===== config.mk =====
export PLATFORM = ihp-sg13g2
export DESIGN_NAME = dds_sweep_ctrl
export DESIGN_NICKNAME = d
export VERILOG_FILES = /design/src/rtl/dds_pkg.sv /design/src/rtl/dds_sweep_ctrl.sv
export SDC_FILE = /design/constraint.sdc
export NUM_CORES = 1
export LEC_CHECK = 0
export ABC_CLOCK_PERIOD_IN_PS = 3400
export BUFFER_PORTS_ARGS = -buffer_cell sg13g2_buf_2
export CAP_MARGIN = 20
export CORE_MARGIN = 24
export CORE_UTILIZATION = 40
export CTS_CLUSTER_DIAMETER = 60
export CTS_CLUSTER_SIZE = 6
export DETAILED_ROUTE_END_ITERATION = 8
export PLACE_DENSITY = 0.58
export SYNTH_ARGS = -nofsm -noshare
export SYNTH_HDL_FRONTEND = slang
export SYNTH_SLANG_ARGS = --single-unit
export TNS_END_PERCENT = 20

===== constraint.sdc =====
create_clock -name clk -period 3.4 [get_ports clk]
set_input_delay 0 -clock clk [delete_from_list [all_inputs] [get_ports clk]]
set_output_delay 0 -clock clk [all_outputs]
set_load 0.02 [all_outputs]

===== src/rtl/dds_pkg.sv =====
// Shared types and constants for the DDS frequency-sweep control path.
package dds_pkg;

  localparam int FTW_W = 32;
  localparam int DWELL_W = 16;
  localparam logic [FTW_W-1:0] DEFAULT_FTW = 32'h07AE_147A;

  typedef enum logic [1:0] {IDLE, RUN, DONE} state_t;

  typedef struct packed {
    logic [FTW_W-1:0]   start;
    logic [FTW_W-1:0]   stop;
    logic [FTW_W-1:0]   step;
    logic [DWELL_W-1:0] dwell;
    logic               cont;
  } sweep_cfg_t;

endpackage


===== src/rtl/dds_sweep_ctrl.sv =====
// Sweep scheduler: steps the DDS tuning word from start to stop, holding each
// value for dwell+1 cycles, with one-shot or continuous (wrapping) operation.
module dds_sweep_ctrl #(
  parameter int FTW_W   = 32,
  parameter int DWELL_W = 16
) (
  input  logic               clk,
  input  logic               rst,
  input  logic               cfg_valid,
  output logic               cfg_ready,
  input  logic [FTW_W-1:0]   cfg_start,
  input  logic [FTW_W-1:0]   cfg_stop,
  input  logic [FTW_W-1:0]   cfg_step,
  input  logic [DWELL_W-1:0] cfg_dwell,
  input  logic               cfg_cont,
  input  logic               go,
  input  logic               abort,
  output logic [FTW_W-1:0]   ftw,
  output logic               ftw_upd,
  output logic               acc_clr,
  output logic               busy,
  output logic               done
);
  import dds_pkg::state_t;
  import dds_pkg::sweep_cfg_t;
  import dds_pkg::IDLE;
  import dds_pkg::RUN;
  import dds_pkg::DONE;
  import dds_pkg::DEFAULT_FTW;

  state_t             state;
  sweep_cfg_t         cfg_r;
  sweep_cfg_t         cfg_in;
  sweep_cfg_t         cfg_go;
  logic               cfg_loaded;
  logic [DWELL_W-1:0] cnt;
  logic               hs;
  logic [FTW_W:0]     nxt;
  logic               nxt_ok;

  // The carry bit catches a step that would wrap the accumulator word.
  function automatic logic in_range(input logic [FTW_W:0] val,
                                    input logic [FTW_W-1:0] lim);
    return ~val[FTW_W] & (val[FTW_W-1:0] <= lim);
  endfunction

  always_comb begin
    cfg_in       = '0;
    cfg_in.start = cfg_start;
    cfg_in.stop  = cfg_stop;
    cfg_in.step  = cfg_step;
    cfg_in.dwell = cfg_dwell;
    cfg_in.cont  = cfg_cont;
  end

  assign hs     = cfg_valid & cfg_ready;
  assign cfg_go = hs ? cfg_in : cfg_r;
  assign nxt    = {1'b0, ftw} + {1'b0, cfg_r.step};
  assign nxt_ok = in_range(nxt, cfg_r.stop);

  always_ff @(posedge clk or posedge rst) begin
    if (rst) begin
      state      <= IDLE;
      cfg_r      <= '0;
      cfg_loaded <= 1'b0;
      cnt        <= '0;
      ftw        <= DEFAULT_FTW;
      ftw_upd    <= 1'b0;
      acc_clr    <= 1'b0;
      busy       <= 1'b0;
      done       <= 1'b0;
      cfg_ready  <= 1'b1;
    end else begin
      ftw_upd <= 1'b0;
      acc_clr <= 1'b0;
      done    <= 1'b0;
      case (state)
        IDLE: begin
          if (hs) begin
            cfg_r      <= cfg_in;
            cfg_loaded <= 1'b1;
          end
          // A config offered alongside go is used by this very sweep.
          if (go && (cfg_loaded || hs)) begin
            state     <= RUN;
            ftw       <= cfg_go.start;
            cnt       <= cfg_go.dwell;
            ftw_upd   <= 1'b1;
            acc_clr   <= 1'b1;
            busy      <= 1'b1;
            cfg_ready <= 1'b0;
          end
        end
        RUN: begin
          if (abort) begin
            state     <= IDLE;
            busy      <= 1'b0;
            cfg_ready <= 1'b1;
          end else if (cnt != '0) begin
            cnt <= cnt - 1'b1;
          end else if (cfg_r.step != '0) begin
            if (nxt_ok) begin
              ftw     <= nxt[FTW_W-1:0];
              cnt     <= cfg_r.dwell;
              ftw_upd <= 1'b1;
            end else if (cfg_r.cont) begin
              ftw     <= cfg_r.start;
              cnt     <= cfg_r.dwell;
              ftw_upd <= 1'b1;
            end else begin
              state <= DONE;
              busy  <= 1'b0;
              done  <= 1'b1;
            end
          end
        end
        DONE: begin
          state     <= IDLE;
          cfg_ready <= 1'b1;
        end
        default: begin
          state     <= IDLE;
          busy      <= 1'b0;
          cfg_ready <= 1'b1;
        end
      endcase
    end
  end

endmodule


After elaboration in Yosys (flattened, before gate mapping)

Cells that the tools add are included.

Register bits after elaboration: 169
Output and inout bits: 37
Word-level logic and storage cells: 93

Add/sub/neg operators: 2
$lt $le $gt $ge: 1
Equality and inequality tests: 14
Muxes and demuxes: 46
Bitwise gates (word level): 4
Reductions and logical operators: 12

Operators by type and width:

| kind                  | count |
|---|---|
| $mux 32               | 6 |
| $mux 113              | 1 |
| $mux 16               | 6 |
| $pmux 32 s2           | 1 |
| $add 32x32->33        | 1 |
| $le 32x32->1          | 1 |
| $pmux 16 s2           | 1 |
| $reduce_bool 32->1    | 1 |
| $mux 1                | 21 |
| $ne 3x3->1 const B    | 6 |
| $reduce_bool 16->1    | 1 |
| $sub 16x1->16 const B | 1 |
| $mux 2                | 6 |
| $reduce_and 6->1      | 2 |
| $ne 2x2->1 const B    | 5 |
| $reduce_and 5->1      | 2 |
| $ne 4x4->1 const B    | 1 |
| $pmux 1 s2            | 2 |
| $pmux 2 s2            | 1 |
| $reduce_and 2->1      | 2 |
| $pmux 1 s3            | 1 |
| $and 1x1->1           | 2 |
| $eq 2x1->1 const B    | 1 |
| $eq 2x2->1 const B    | 1 |
| other kinds (5)       | 6 |

Depth between registers and ports, before layout

Gate-level depths: netlist of the first run.

Word-level depth: 8
Depth in mapped cells: 25
Gate-level depth less buffers: 17

Least setup slack after synthesis of the first run

No wires, ideal clock.

Path kind: register to register
Start point: reg ftw[0]
End point: reg ftw[9]
Library setup time: 0.123 ns
Arrival: 3.004 ns
Setup slack: 0.273 ns
Stages on the path, launching flop included: 25
Buffers on the path: 7
Clock period less this slack: 3.127 ns
Cell sequence: dfrbpq_1 -> and2_1 -> buf_8 -> a221oi_1 -> buf_4 -> or4_1 -> buf_4 -> a21o_1 -> buf_2 -> o21ai_1 -> mux2_1 -> nor4_1 -> nand4_1 -> nor3_2 -> and2_1 -> a221oi_1 -> nor4_1 -> nor4_2 -> a21oi_1 -> nand3b_1 -> buf_2 -> a21oi_2 -> buf_4 -> buf_8 -> mux2_1

Cells in the longest elaborated chain, start to end: 8

RTL lines:

| what                                      | line                  | source |
|---|---|---|
| from (decl)                               | dds_sweep_ctrl.sv:18  | `output logic [FTW_W-1:0] ftw,` |
| from (signal assigned)                    | dds_sweep_ctrl.sv:86  | `ftw <= cfg_go.start;` |
| from (signal assigned)                    | dds_sweep_ctrl.sv:103 | `ftw <= nxt[FTW_W-1:0];` |
| from (signal assigned)                    | dds_sweep_ctrl.sv:107 | `ftw <= cfg_r.start;` |
| $add 32x32->33 *                          | dds_sweep_ctrl.sv:58  | `assign nxt = {1'b0, ftw} + {1'b0, cfg_r.step};` |
| $le 32x32->1 or $not 1->1 (tied branches) | dds_sweep_ctrl.sv:44  | `return ~val[FTW_W] & (val[FTW_W-1:0] <= lim);` |
| $and 1x1->1                               | dds_sweep_ctrl.sv:44  |  |
| $mux 32                                   | dds_sweep_ctrl.sv:102 | `if (nxt_ok) begin` |
| $mux 32                                   | dds_sweep_ctrl.sv:101 | `end else if (cfg_r.step != '0) begin` |
| $mux 32                                   | dds_sweep_ctrl.sv:99  | `end else if (cnt != '0) begin` |
| $mux 32                                   | dds_sweep_ctrl.sv:95  | `if (abort) begin` |
| $pmux 32 s2                               | dds_sweep_ctrl.sv:77  | `case (state)` |

Every way passes the cells marked *; elsewhere a longest branch is shown, timed or not. The select of a mux whose other input is x is not followed.
A chain may end at the register's enable or synchronous reset.

Worst setup path in the final report of the first run

Start point: reg cfg_r[20] (netlist name)
End point: reg ftw[1]

Cells in the longest elaborated chain, start to end: 8

RTL lines:

| what                                      | line                  | source |
|---|---|---|
| from (decl)                               | dds_sweep_ctrl.sv:32  | `sweep_cfg_t cfg_r;` |
| from (signal assigned)                    | dds_sweep_ctrl.sv:80  | `cfg_r <= cfg_in;` |
| $add 32x32->33                            | dds_sweep_ctrl.sv:58  |  |
| $le 32x32->1 or $not 1->1 (tied branches) | dds_sweep_ctrl.sv:44  |  |
| $and 1x1->1                               | dds_sweep_ctrl.sv:44  |  |
| $mux 32                                   | dds_sweep_ctrl.sv:102 |  |
| $mux 32                                   | dds_sweep_ctrl.sv:101 |  |
| $mux 32                                   | dds_sweep_ctrl.sv:99  |  |
| $mux 32                                   | dds_sweep_ctrl.sv:95  |  |
| $pmux 32 s2                               | dds_sweep_ctrl.sv:77  |  |

Parallel ways exist; a longest one is shown, timed or not. The select of a mux whose other input is x is not followed.

==> impl_summary.md, run 1 <==
GRT
After global routing, the most crowded layer is Metal2. Entering global routing, the biggest net connects 17 pins. The global-route track usage on Metal4 is 0.000221.

The number of global-route vias before repair is 12100. The total overflow left after global routing is 0. The number of antenna violations at the first check in global routing was 0. In the global route stage, overall resource usage came out at 0.0912. The wire length of the first global-routing pass is between 80000 and 90000 µm. The Metal3 usage in global routing is 0.150. The global routing Metal2 resource utilization is 0.222.

Timing
The total count of max-transition violations in the final report is 0. The remaining max-slew budget at the tightest pin is 0.841. The actual slew at the worst max-slew pin is between 0.3 and 0.4 ns.

Setup repair after global routing could not meet its margin everywhere. The number of max-fanout violations in the final report was 1. The final setup violation count is 3. The fraction of the cycle the final worst path needs is 1.00.

In the final timing run, aggregate negative setup slack is -0.0274 ns. Once routing completed, OpenROAD measured the worst setup slack at -0.0120 ns. The number of hold-slack violations in the final timing report came to 0. The worst hold-check slack is 0.137 ns. The smallest clock period supported by the final layout is computed as roughly 3.4 ns. For this run, the top clock speed supported by timing is roughly 300 MHz. On the final layout, the worst clock skew is approximately 0.024 ns.

Critical path
The critical path is of the reg -> reg type. The register-to-register setup slack is -0.01 ns. Data arrives at the worst endpoint at between 3 and 4 ns. The worst reg2reg path endpoint is ftw[1]. In this run the critical register-to-register path is launched from cfg_r[20]. Measured in cells, the most critical reg-to-reg path has a length of 24. Of all nets on the critical path, the largest fanout is 8. The required time of the worst setup path is around 3.7 ns.

The worst setup path is launched from a register. The kind of capture point of the worst setup path is a register.

Min path
The path with the worst hold slack has its endpoint at cfg_r[3]. The worst min-delay path class is in -> reg. The startpoint identified for the worst hold timing path is cfg_valid. Counting instances, the worst hold path has a depth of 4.

Route
Dividing the detail-routed wire length by the instance count gives slightly below 30 µm. The DRC violation total after the first TritonRoute iteration is between 600 and 700. The via density per instance is approximately 6.3. The count of antenna-violating nets left after detailed routing is 0. The Metal3 wire length is 24800 µm. The total number of vias is between 10000 and 15000. In the detailed route, the total length drawn on Metal4 is around 1300 µm. Wires add up to ~55000 µm.

The wire length the detailed router placed on Metal2 is between 20000 and 30000 µm. The count of unresolved DRC violations after routing is 0. The pre-antenna-repair detailed-routing pass consisted of 5 iterations.

CTS
The clock drives 169 sinks. Buffers inserted during clock tree synthesis total between 40 and 50. The clock edge transition at the registers on the reported setup and hold paths is around 0.030 ns. The worst-case clock buffer depth is 3. The TritonCTS clock tree is done. The number of H-tree levels is 5. The clock insertion delay at the later pin of the skew report is 0.39 ns.

The clock root buffer master is sg13g2_buf_8.

Floorplan
For this configuration, the core starts out at a cell density of 0.409. The floorplan step set the die height to 279 µm. The chip width is around 280 µm. During tapcell insertion the tool placed 0 well taps. During I/O placement, the number of pins put on the boundary was 155. The placeable core region is 0.0524 mm². The floorplan step defined a die boundary enclosing about 0.08 mm². The standard-cell row count is 60.

Flow run
Max-cap violations in this run came to 0.

Synthesis
The register bit count reported by yosys is roughly 170. Counting every net in the synthesized netlist gives between 1500 and 2000. The fraction of the yosys area taken by sequential cells is 0.387. The number of library cell types mapped by synthesis is 37. Synthesis handed over a netlist of 1391 instances. For this run, the number of Yosys warnings is 1. Among all flip-flop cells after synthesis, the most frequent one is sg13g2_dfrbpq_1. The synthesized area is 0.0214 mm².

The mean instance size in the synthesized netlist is 15.4 µm².

Placed design
The count of buffers added on input and output ports is between 150 and 200. At the end of routability-driven placement, the weighted congestion stood at roughly 0.50. The detailed-placement wirelength estimate is between 40000 and 50000 µm.

Outcome
The checks that failed: max-fanout violations, negative setup slack. The flow ran to the end, but the final reports show violations.

Final layout
The library cell used most frequently in the layout, excluding fill and tap cells, is sg13g2_buf_1. The library cells used most frequently in the layout, excluding fill and tap cells, are 214 x sg13g2_buf_1, 191 x sg13g2_buf_2, 156 x sg13g2_dfrbpq_1. 0 antenna diodes ended up in the layout. The signed area change from the synthesized netlist to the final layout is 29.6%. The share of layout cells above drive strength 1 is 0.170. The net count of the finished layout is ~2000.
## how the worst max path moves through the flow
stage,start,endpoint,slack [ns]
finish,cfg_r[20],ftw[1],-0.01
global route,ftw[3],ftw[23],-0.24
CTS,ftw[14],ftw[1],0.004
detailed placement,cfg_r[18],ftw[0],-0.08
global placement,ftw[4],ftw[12],-0.01
floorplan,ftw[0],ftw[9],0.27
## cell families after synthesis
kind of cell,after synthesis,share of synthesized area
flops,169,0.387
mux,149,0.126
simple gates,537,0.232
xor+xnor,60,0.0407
compound gates,282,0.141
buf+inv,194,0.0724
## state kept, by name, indices dropped and copies added, names as in the netlist, 2 cells and up
name,flops
cfg_r,113
state,2
cnt,16
ftw,32
## layout make-up
class,instances,area (µm²)
Inverter,80,435
Clock buffer,49,1500
Fill cell,2971,24600
Sequential cell,169,8300
Timing Repair Buffer,547,5760
Clock inverter,9,49.0
Multi-Input combinational cell,1028,11700
## cell usage after synthesis, types with 33 or more instances
| master | number | area, µm² |
|---|---|---|
| sg13g2_nor4_1 | 36 | 392 |
| sg13g2_a21o_1 | 52 | 660 |
| sg13g2_nor2_1 | 91 | 660 |
| sg13g2_xnor2_1 | 35 | 508 |
| sg13g2_mux2_1 | 149 | 2700 |
| sg13g2_and2_1 | 39 | 354 |
| sg13g2_nor3_1 | 33 | 299 |
| sg13g2_a21oi_1 | 63 | 572 |
| sg13g2_nand2_1 | 81 | 588 |
| sg13g2_buf_1 | 63 | 457 |
| sg13g2_a221oi_1 | 42 | 610 |
| sg13g2_nand4_1 | 43 | 468 |
| sg13g2_dfrbpq_1 | 169 | 8280 |
| sg13g2_inv_1 | 80 | 435 |
| sg13g2_nand3_1 | 49 | 445 |
| sg13g2_nand2b_1 | 55 | 499 |
| sg13g2_o21ai_1 | 104 | 943 |
## through the flow
step / worst slack [ns] / util / cells / instance area [µm²]
floorplan: 0.273 / - / 1391 / 21400
global placement: -0.0139 / 0.451 / 1657 / 23600
detailed placement: -0.0842 / 0.451 / 1657 / 23600
CTS: 0.00350 / 0.518 / 1841 / 27100
global route: -0.238 / 0.530 / 1882 / 27800
finish: -0.0120 / 0.530 / 1882 / 27800
## layer usage
metal   up-vias  share of wire
Metal1     6022              -
Metal5        -        0.00065
Metal3      239           0.45
Metal2     5525           0.53
Metal4        9          0.023
## worst max-delay path, stage by stage, from the launching register on
cell and delay, ns:
sg13g2_dfrbpq_1 0.18, sg13g2_xor2_1 0.12, sg13g2_nand3b_1 0.17, sg13g2_or4_1 0.29, sg13g2_a21o_2 0.19, sg13g2_o21ai_1 0.12
sg13g2_buf_1 0.11, sg13g2_buf_1 0.07, sg13g2_o21ai_1 0.10, sg13g2_a21o_2 0.19, sg13g2_o21ai_1 0.16, sg13g2_a221oi_1 0.11
sg13g2_or4_1 0.23, sg13g2_a221oi_1 0.10, sg13g2_buf_2 0.12, sg13g2_nor4_2 0.05, sg13g2_nor4_2 0.19, sg13g2_o21ai_1 0.13
sg13g2_buf_4 0.12, sg13g2_buf_1 0.09, sg13g2_buf_8 0.09, sg13g2_buf_4 0.08, sg13g2_nand4_1 0.05, sg13g2_nand3_1 0.09
sg13g2_mux2_1 0.14
## what timing repair did
action	4_1_cts	5_1_grt
hold buffers	116	0
pin swaps	6	75
gates cloned	0	0
hold endpoints to repair	169	0
setup buffers	10	41
gates resized for setup	4	61
setup endpoints to repair	48	53
Power of run 1 is not shown: default switching activity piles up to over one toggle a cycle in this logic, so the estimate is an artifact.
==> inputs of run 2 (changes only) <==
CELL_PAD_IN_SITES_DETAIL_PLACEMENT = 0   (was default)
CELL_PAD_IN_SITES_GLOBAL_PLACEMENT = 1   (was default)
MAX_ROUTING_LAYER = Metal4   (was default)
PLACE_DENSITY = 0.7   (was 0.58)
==> impl_summary.md, run 2 (synthesized netlist as in run 1, its figures left out) <==
Floorplan
The area enclosed by the die boundary is 0.0780 mm² (unchanged). The number of well taps came to 0 (unchanged). The floorplan die height is 279 µm (unchanged). The initial cell density of the core was 0.409 (unchanged).

The standard-cell row count is 60 (unchanged). The chip width came to 279 µm (unchanged). The number of primary I/O pins came to 155 (unchanged). The placeable core region is 0.0524 mm² (unchanged).

Final layout
The commonest non-fill, non-tap cell in the layout is sg13g2_buf_2. The filler-free cell count of the finished design is 1834 (-2.6%). The final non-filler cell area is 0.0273 mm² (-1.7%). The number of flip-flops under the largest register name was 113 (unchanged).

In the final layout, the registers with the most flip-flops are cfg_r (113), ftw (32), cnt (16). The register name with the most flops is cfg_r. The area used by multi-input combinational logic is 0.0117 mm² (+0.14%). The diode insertion count for antenna repair came to 0 (unchanged). The top cell types in the final layout, fill and taps aside, are 183 x sg13g2_buf_2, 174 x sg13g2_buf_1, 160 x sg13g2_dfrbpq_1.

The sequential cell area in the final layout came to 0.00830 mm² (about the same). The signed area change from the synthesized netlist to the final layout is 27.4%. The share of layout cells above drive strength 1 came to 0.168 (-0.00102). The number of inserted filler cells in the final layout is 3002 (+1.0%). The number of nets in the layout is 1945 (-2.4%).

Route
The DRC violation total after the first TritonRoute iteration came to 676 (+6.8%). The count of unresolved DRC violations after routing was 0 (unchanged). The count of antenna-violating nets left after detailed routing is 0 (unchanged). The number of search-and-repair iterations in the first detailed-routing pass is 5 (unchanged).

The routed length per instance is 30.6 µm (+4.0%). The total number of vias is 11600 (-1.6%). The via density per instance came to 6.33 (+0.97%). The total wire length after detailed routing came to 56000 µm (+1.3%).

Critical path
The longest individual stage delay on the worst path is 0.27 ns (-0.02 ns). The slowest stage of the critical path belongs to the cell sg13g2_or4_1. The length in cells of the worst reg-to-reg path was 25 (+4.2%). The path length in cells of the critical path came to 25 (+4.2%). The critical path data arrival time is 3.61 ns (-0.06 ns). The kind of capture point of the worst setup path is a register. The kind of start point of the critical path is a register.

The cell class contributing the biggest share of worst-path delay is simple AND/OR/NAND/NOR gates. The worst setup path category is reg -> reg. The combined buffer and inverter count along the critical path was 8 (+1). The required time of the worst setup path is 3.65 ns (about the same). The maximum net fanout on the critical path is 8 (unchanged).

Outcome
The checks that failed: max-fanout violations. The run finished, with violations left.

Timing
The actual slew at the worst max-slew pin was 0.382 ns (-0.0162 ns). The final setup violation count is 0 (-3). The remaining max-slew budget at the tightest pin is 0.848 (+0.00645).

The total count of max-transition violations in the final report is 0 (unchanged). The maximum achievable frequency is 298 MHz (+1.7%). The clock skew after layout was 0.0120 ns (-0.0117 ns).

The post-layout minimum cycle time was 3.36 ns (-0.0569 ns). Setup repair after global routing could not meet its margin everywhere. The number of hold-slack violations in the final timing report is 0 (unchanged). The number of max-fanout violations in the final report was 1 (unchanged). The fraction of the cycle the final worst path needs came to 0.987 (-0.0167).

Placed design
The standard cell area after detailed placement is 0.0233 mm² (-1.3%). The routability congestion estimate is 0.624 (+25%). The count of input and output buffers came to 154 (unchanged).

The cell count after placement was 1619 (-2.3%). The detailed-placement wirelength estimate is 44400 µm (+0.65%).

GRT
The maximum number of pins on one net before global-route repair is 17 (unchanged). The global-route usage over all layers was 0.128 (+0.0367). The number of global-route vias before repair is 11900 (-2.1%). The leftover overflow at the end of global routing is 0 (unchanged).

The number of antenna violations at the first check in global routing came to 0 (unchanged). The wire length of the first global-routing pass was 83500 µm (+0.61%).

CTS
The clock insertion delay at the later pin of the skew report was 0.38 ns (about the same). The clock edge transition at the registers on the reported setup and hold paths is 0.03 ns (about the same). The clock root buffer master is sg13g2_buf_8. The number of H-tree levels came to 5 (unchanged). TritonCTS built the clock tree. The clock sink count is 169 (unchanged).

The worst-case clock buffer depth came to 3 (unchanged). The number of buffers added by the clock tree synthesis step is 49 (unchanged).

Flow run
The max capacitance violation total was 0 (unchanged).

Min path
The worst min-delay path class is in -> async.
==> run 2: area by class of cell <==
type | instances | share of cell area
clock buffers | 49 | 0.0551
clock inverters | 9 | 0.00180
inverters | 80 | 0.0160
multi-input cells | 1028 | 0.430
flip-flops and latches | 169 | 0.304
repair buffers | 499 | 0.193
==> run 2: worst reg2reg max path: cells and delay by family, from the launching register on <==
family,cells,stage delay (ns)
mux,2,0.27
compound gates,4,0.48
flops,1,0.20
buf+inv,8,0.81
simple gates,11,1.48
==> run 2: worst paths after layout <==
kind                           start         to  slack [ns]
setup / recovery           cfg_r[21]     ftw[1]        0.04
hold / removal                   rst    ftw_upd        0.07
setup reg to reg           cfg_r[21]     ftw[1]        0.04
hold reg to reg            cfg_r[12]  cfg_r[12]        0.28
max in group asynchronous        rst  cfg_r[38]        2.44
min in group clk           cfg_valid       busy        0.17
==> run 2: repair_timing <==
action                                  CTS  global route
setup buffers                             5            36
hold endpoints to repair                167             0
gates resized for setup                   4            44
endpoints found under the setup margin   32            53
hold buffers                            116             0
pin swaps                                10            43
==> run 2: routing by layer <==
metal	vias to the layer above	wire length, µm	global-route usage
Metal1	5915	-	-
Metal2	5382	29300	0.229
Metal3	309	24800	0.149
Metal4	0	1890	0
Metal5	-	0	-
==> run 2: through the flow <==
stage           util  hold WS, ns  setup TNS, ns  setup WS [ns]
2_1_floorplan      -        0.123              0          0.273
3_3_place_gp   0.445        0.192              0         0.0167
3_5_place_dp   0.445        0.193         -0.347        -0.0295
4_1_cts        0.512       0.0642              0       0.000914
5_1_grt        0.521       0.0795          -5.64         -0.155
6_report       0.521       0.0713              0         0.0449
Power of run 2 is left out for the same reason.
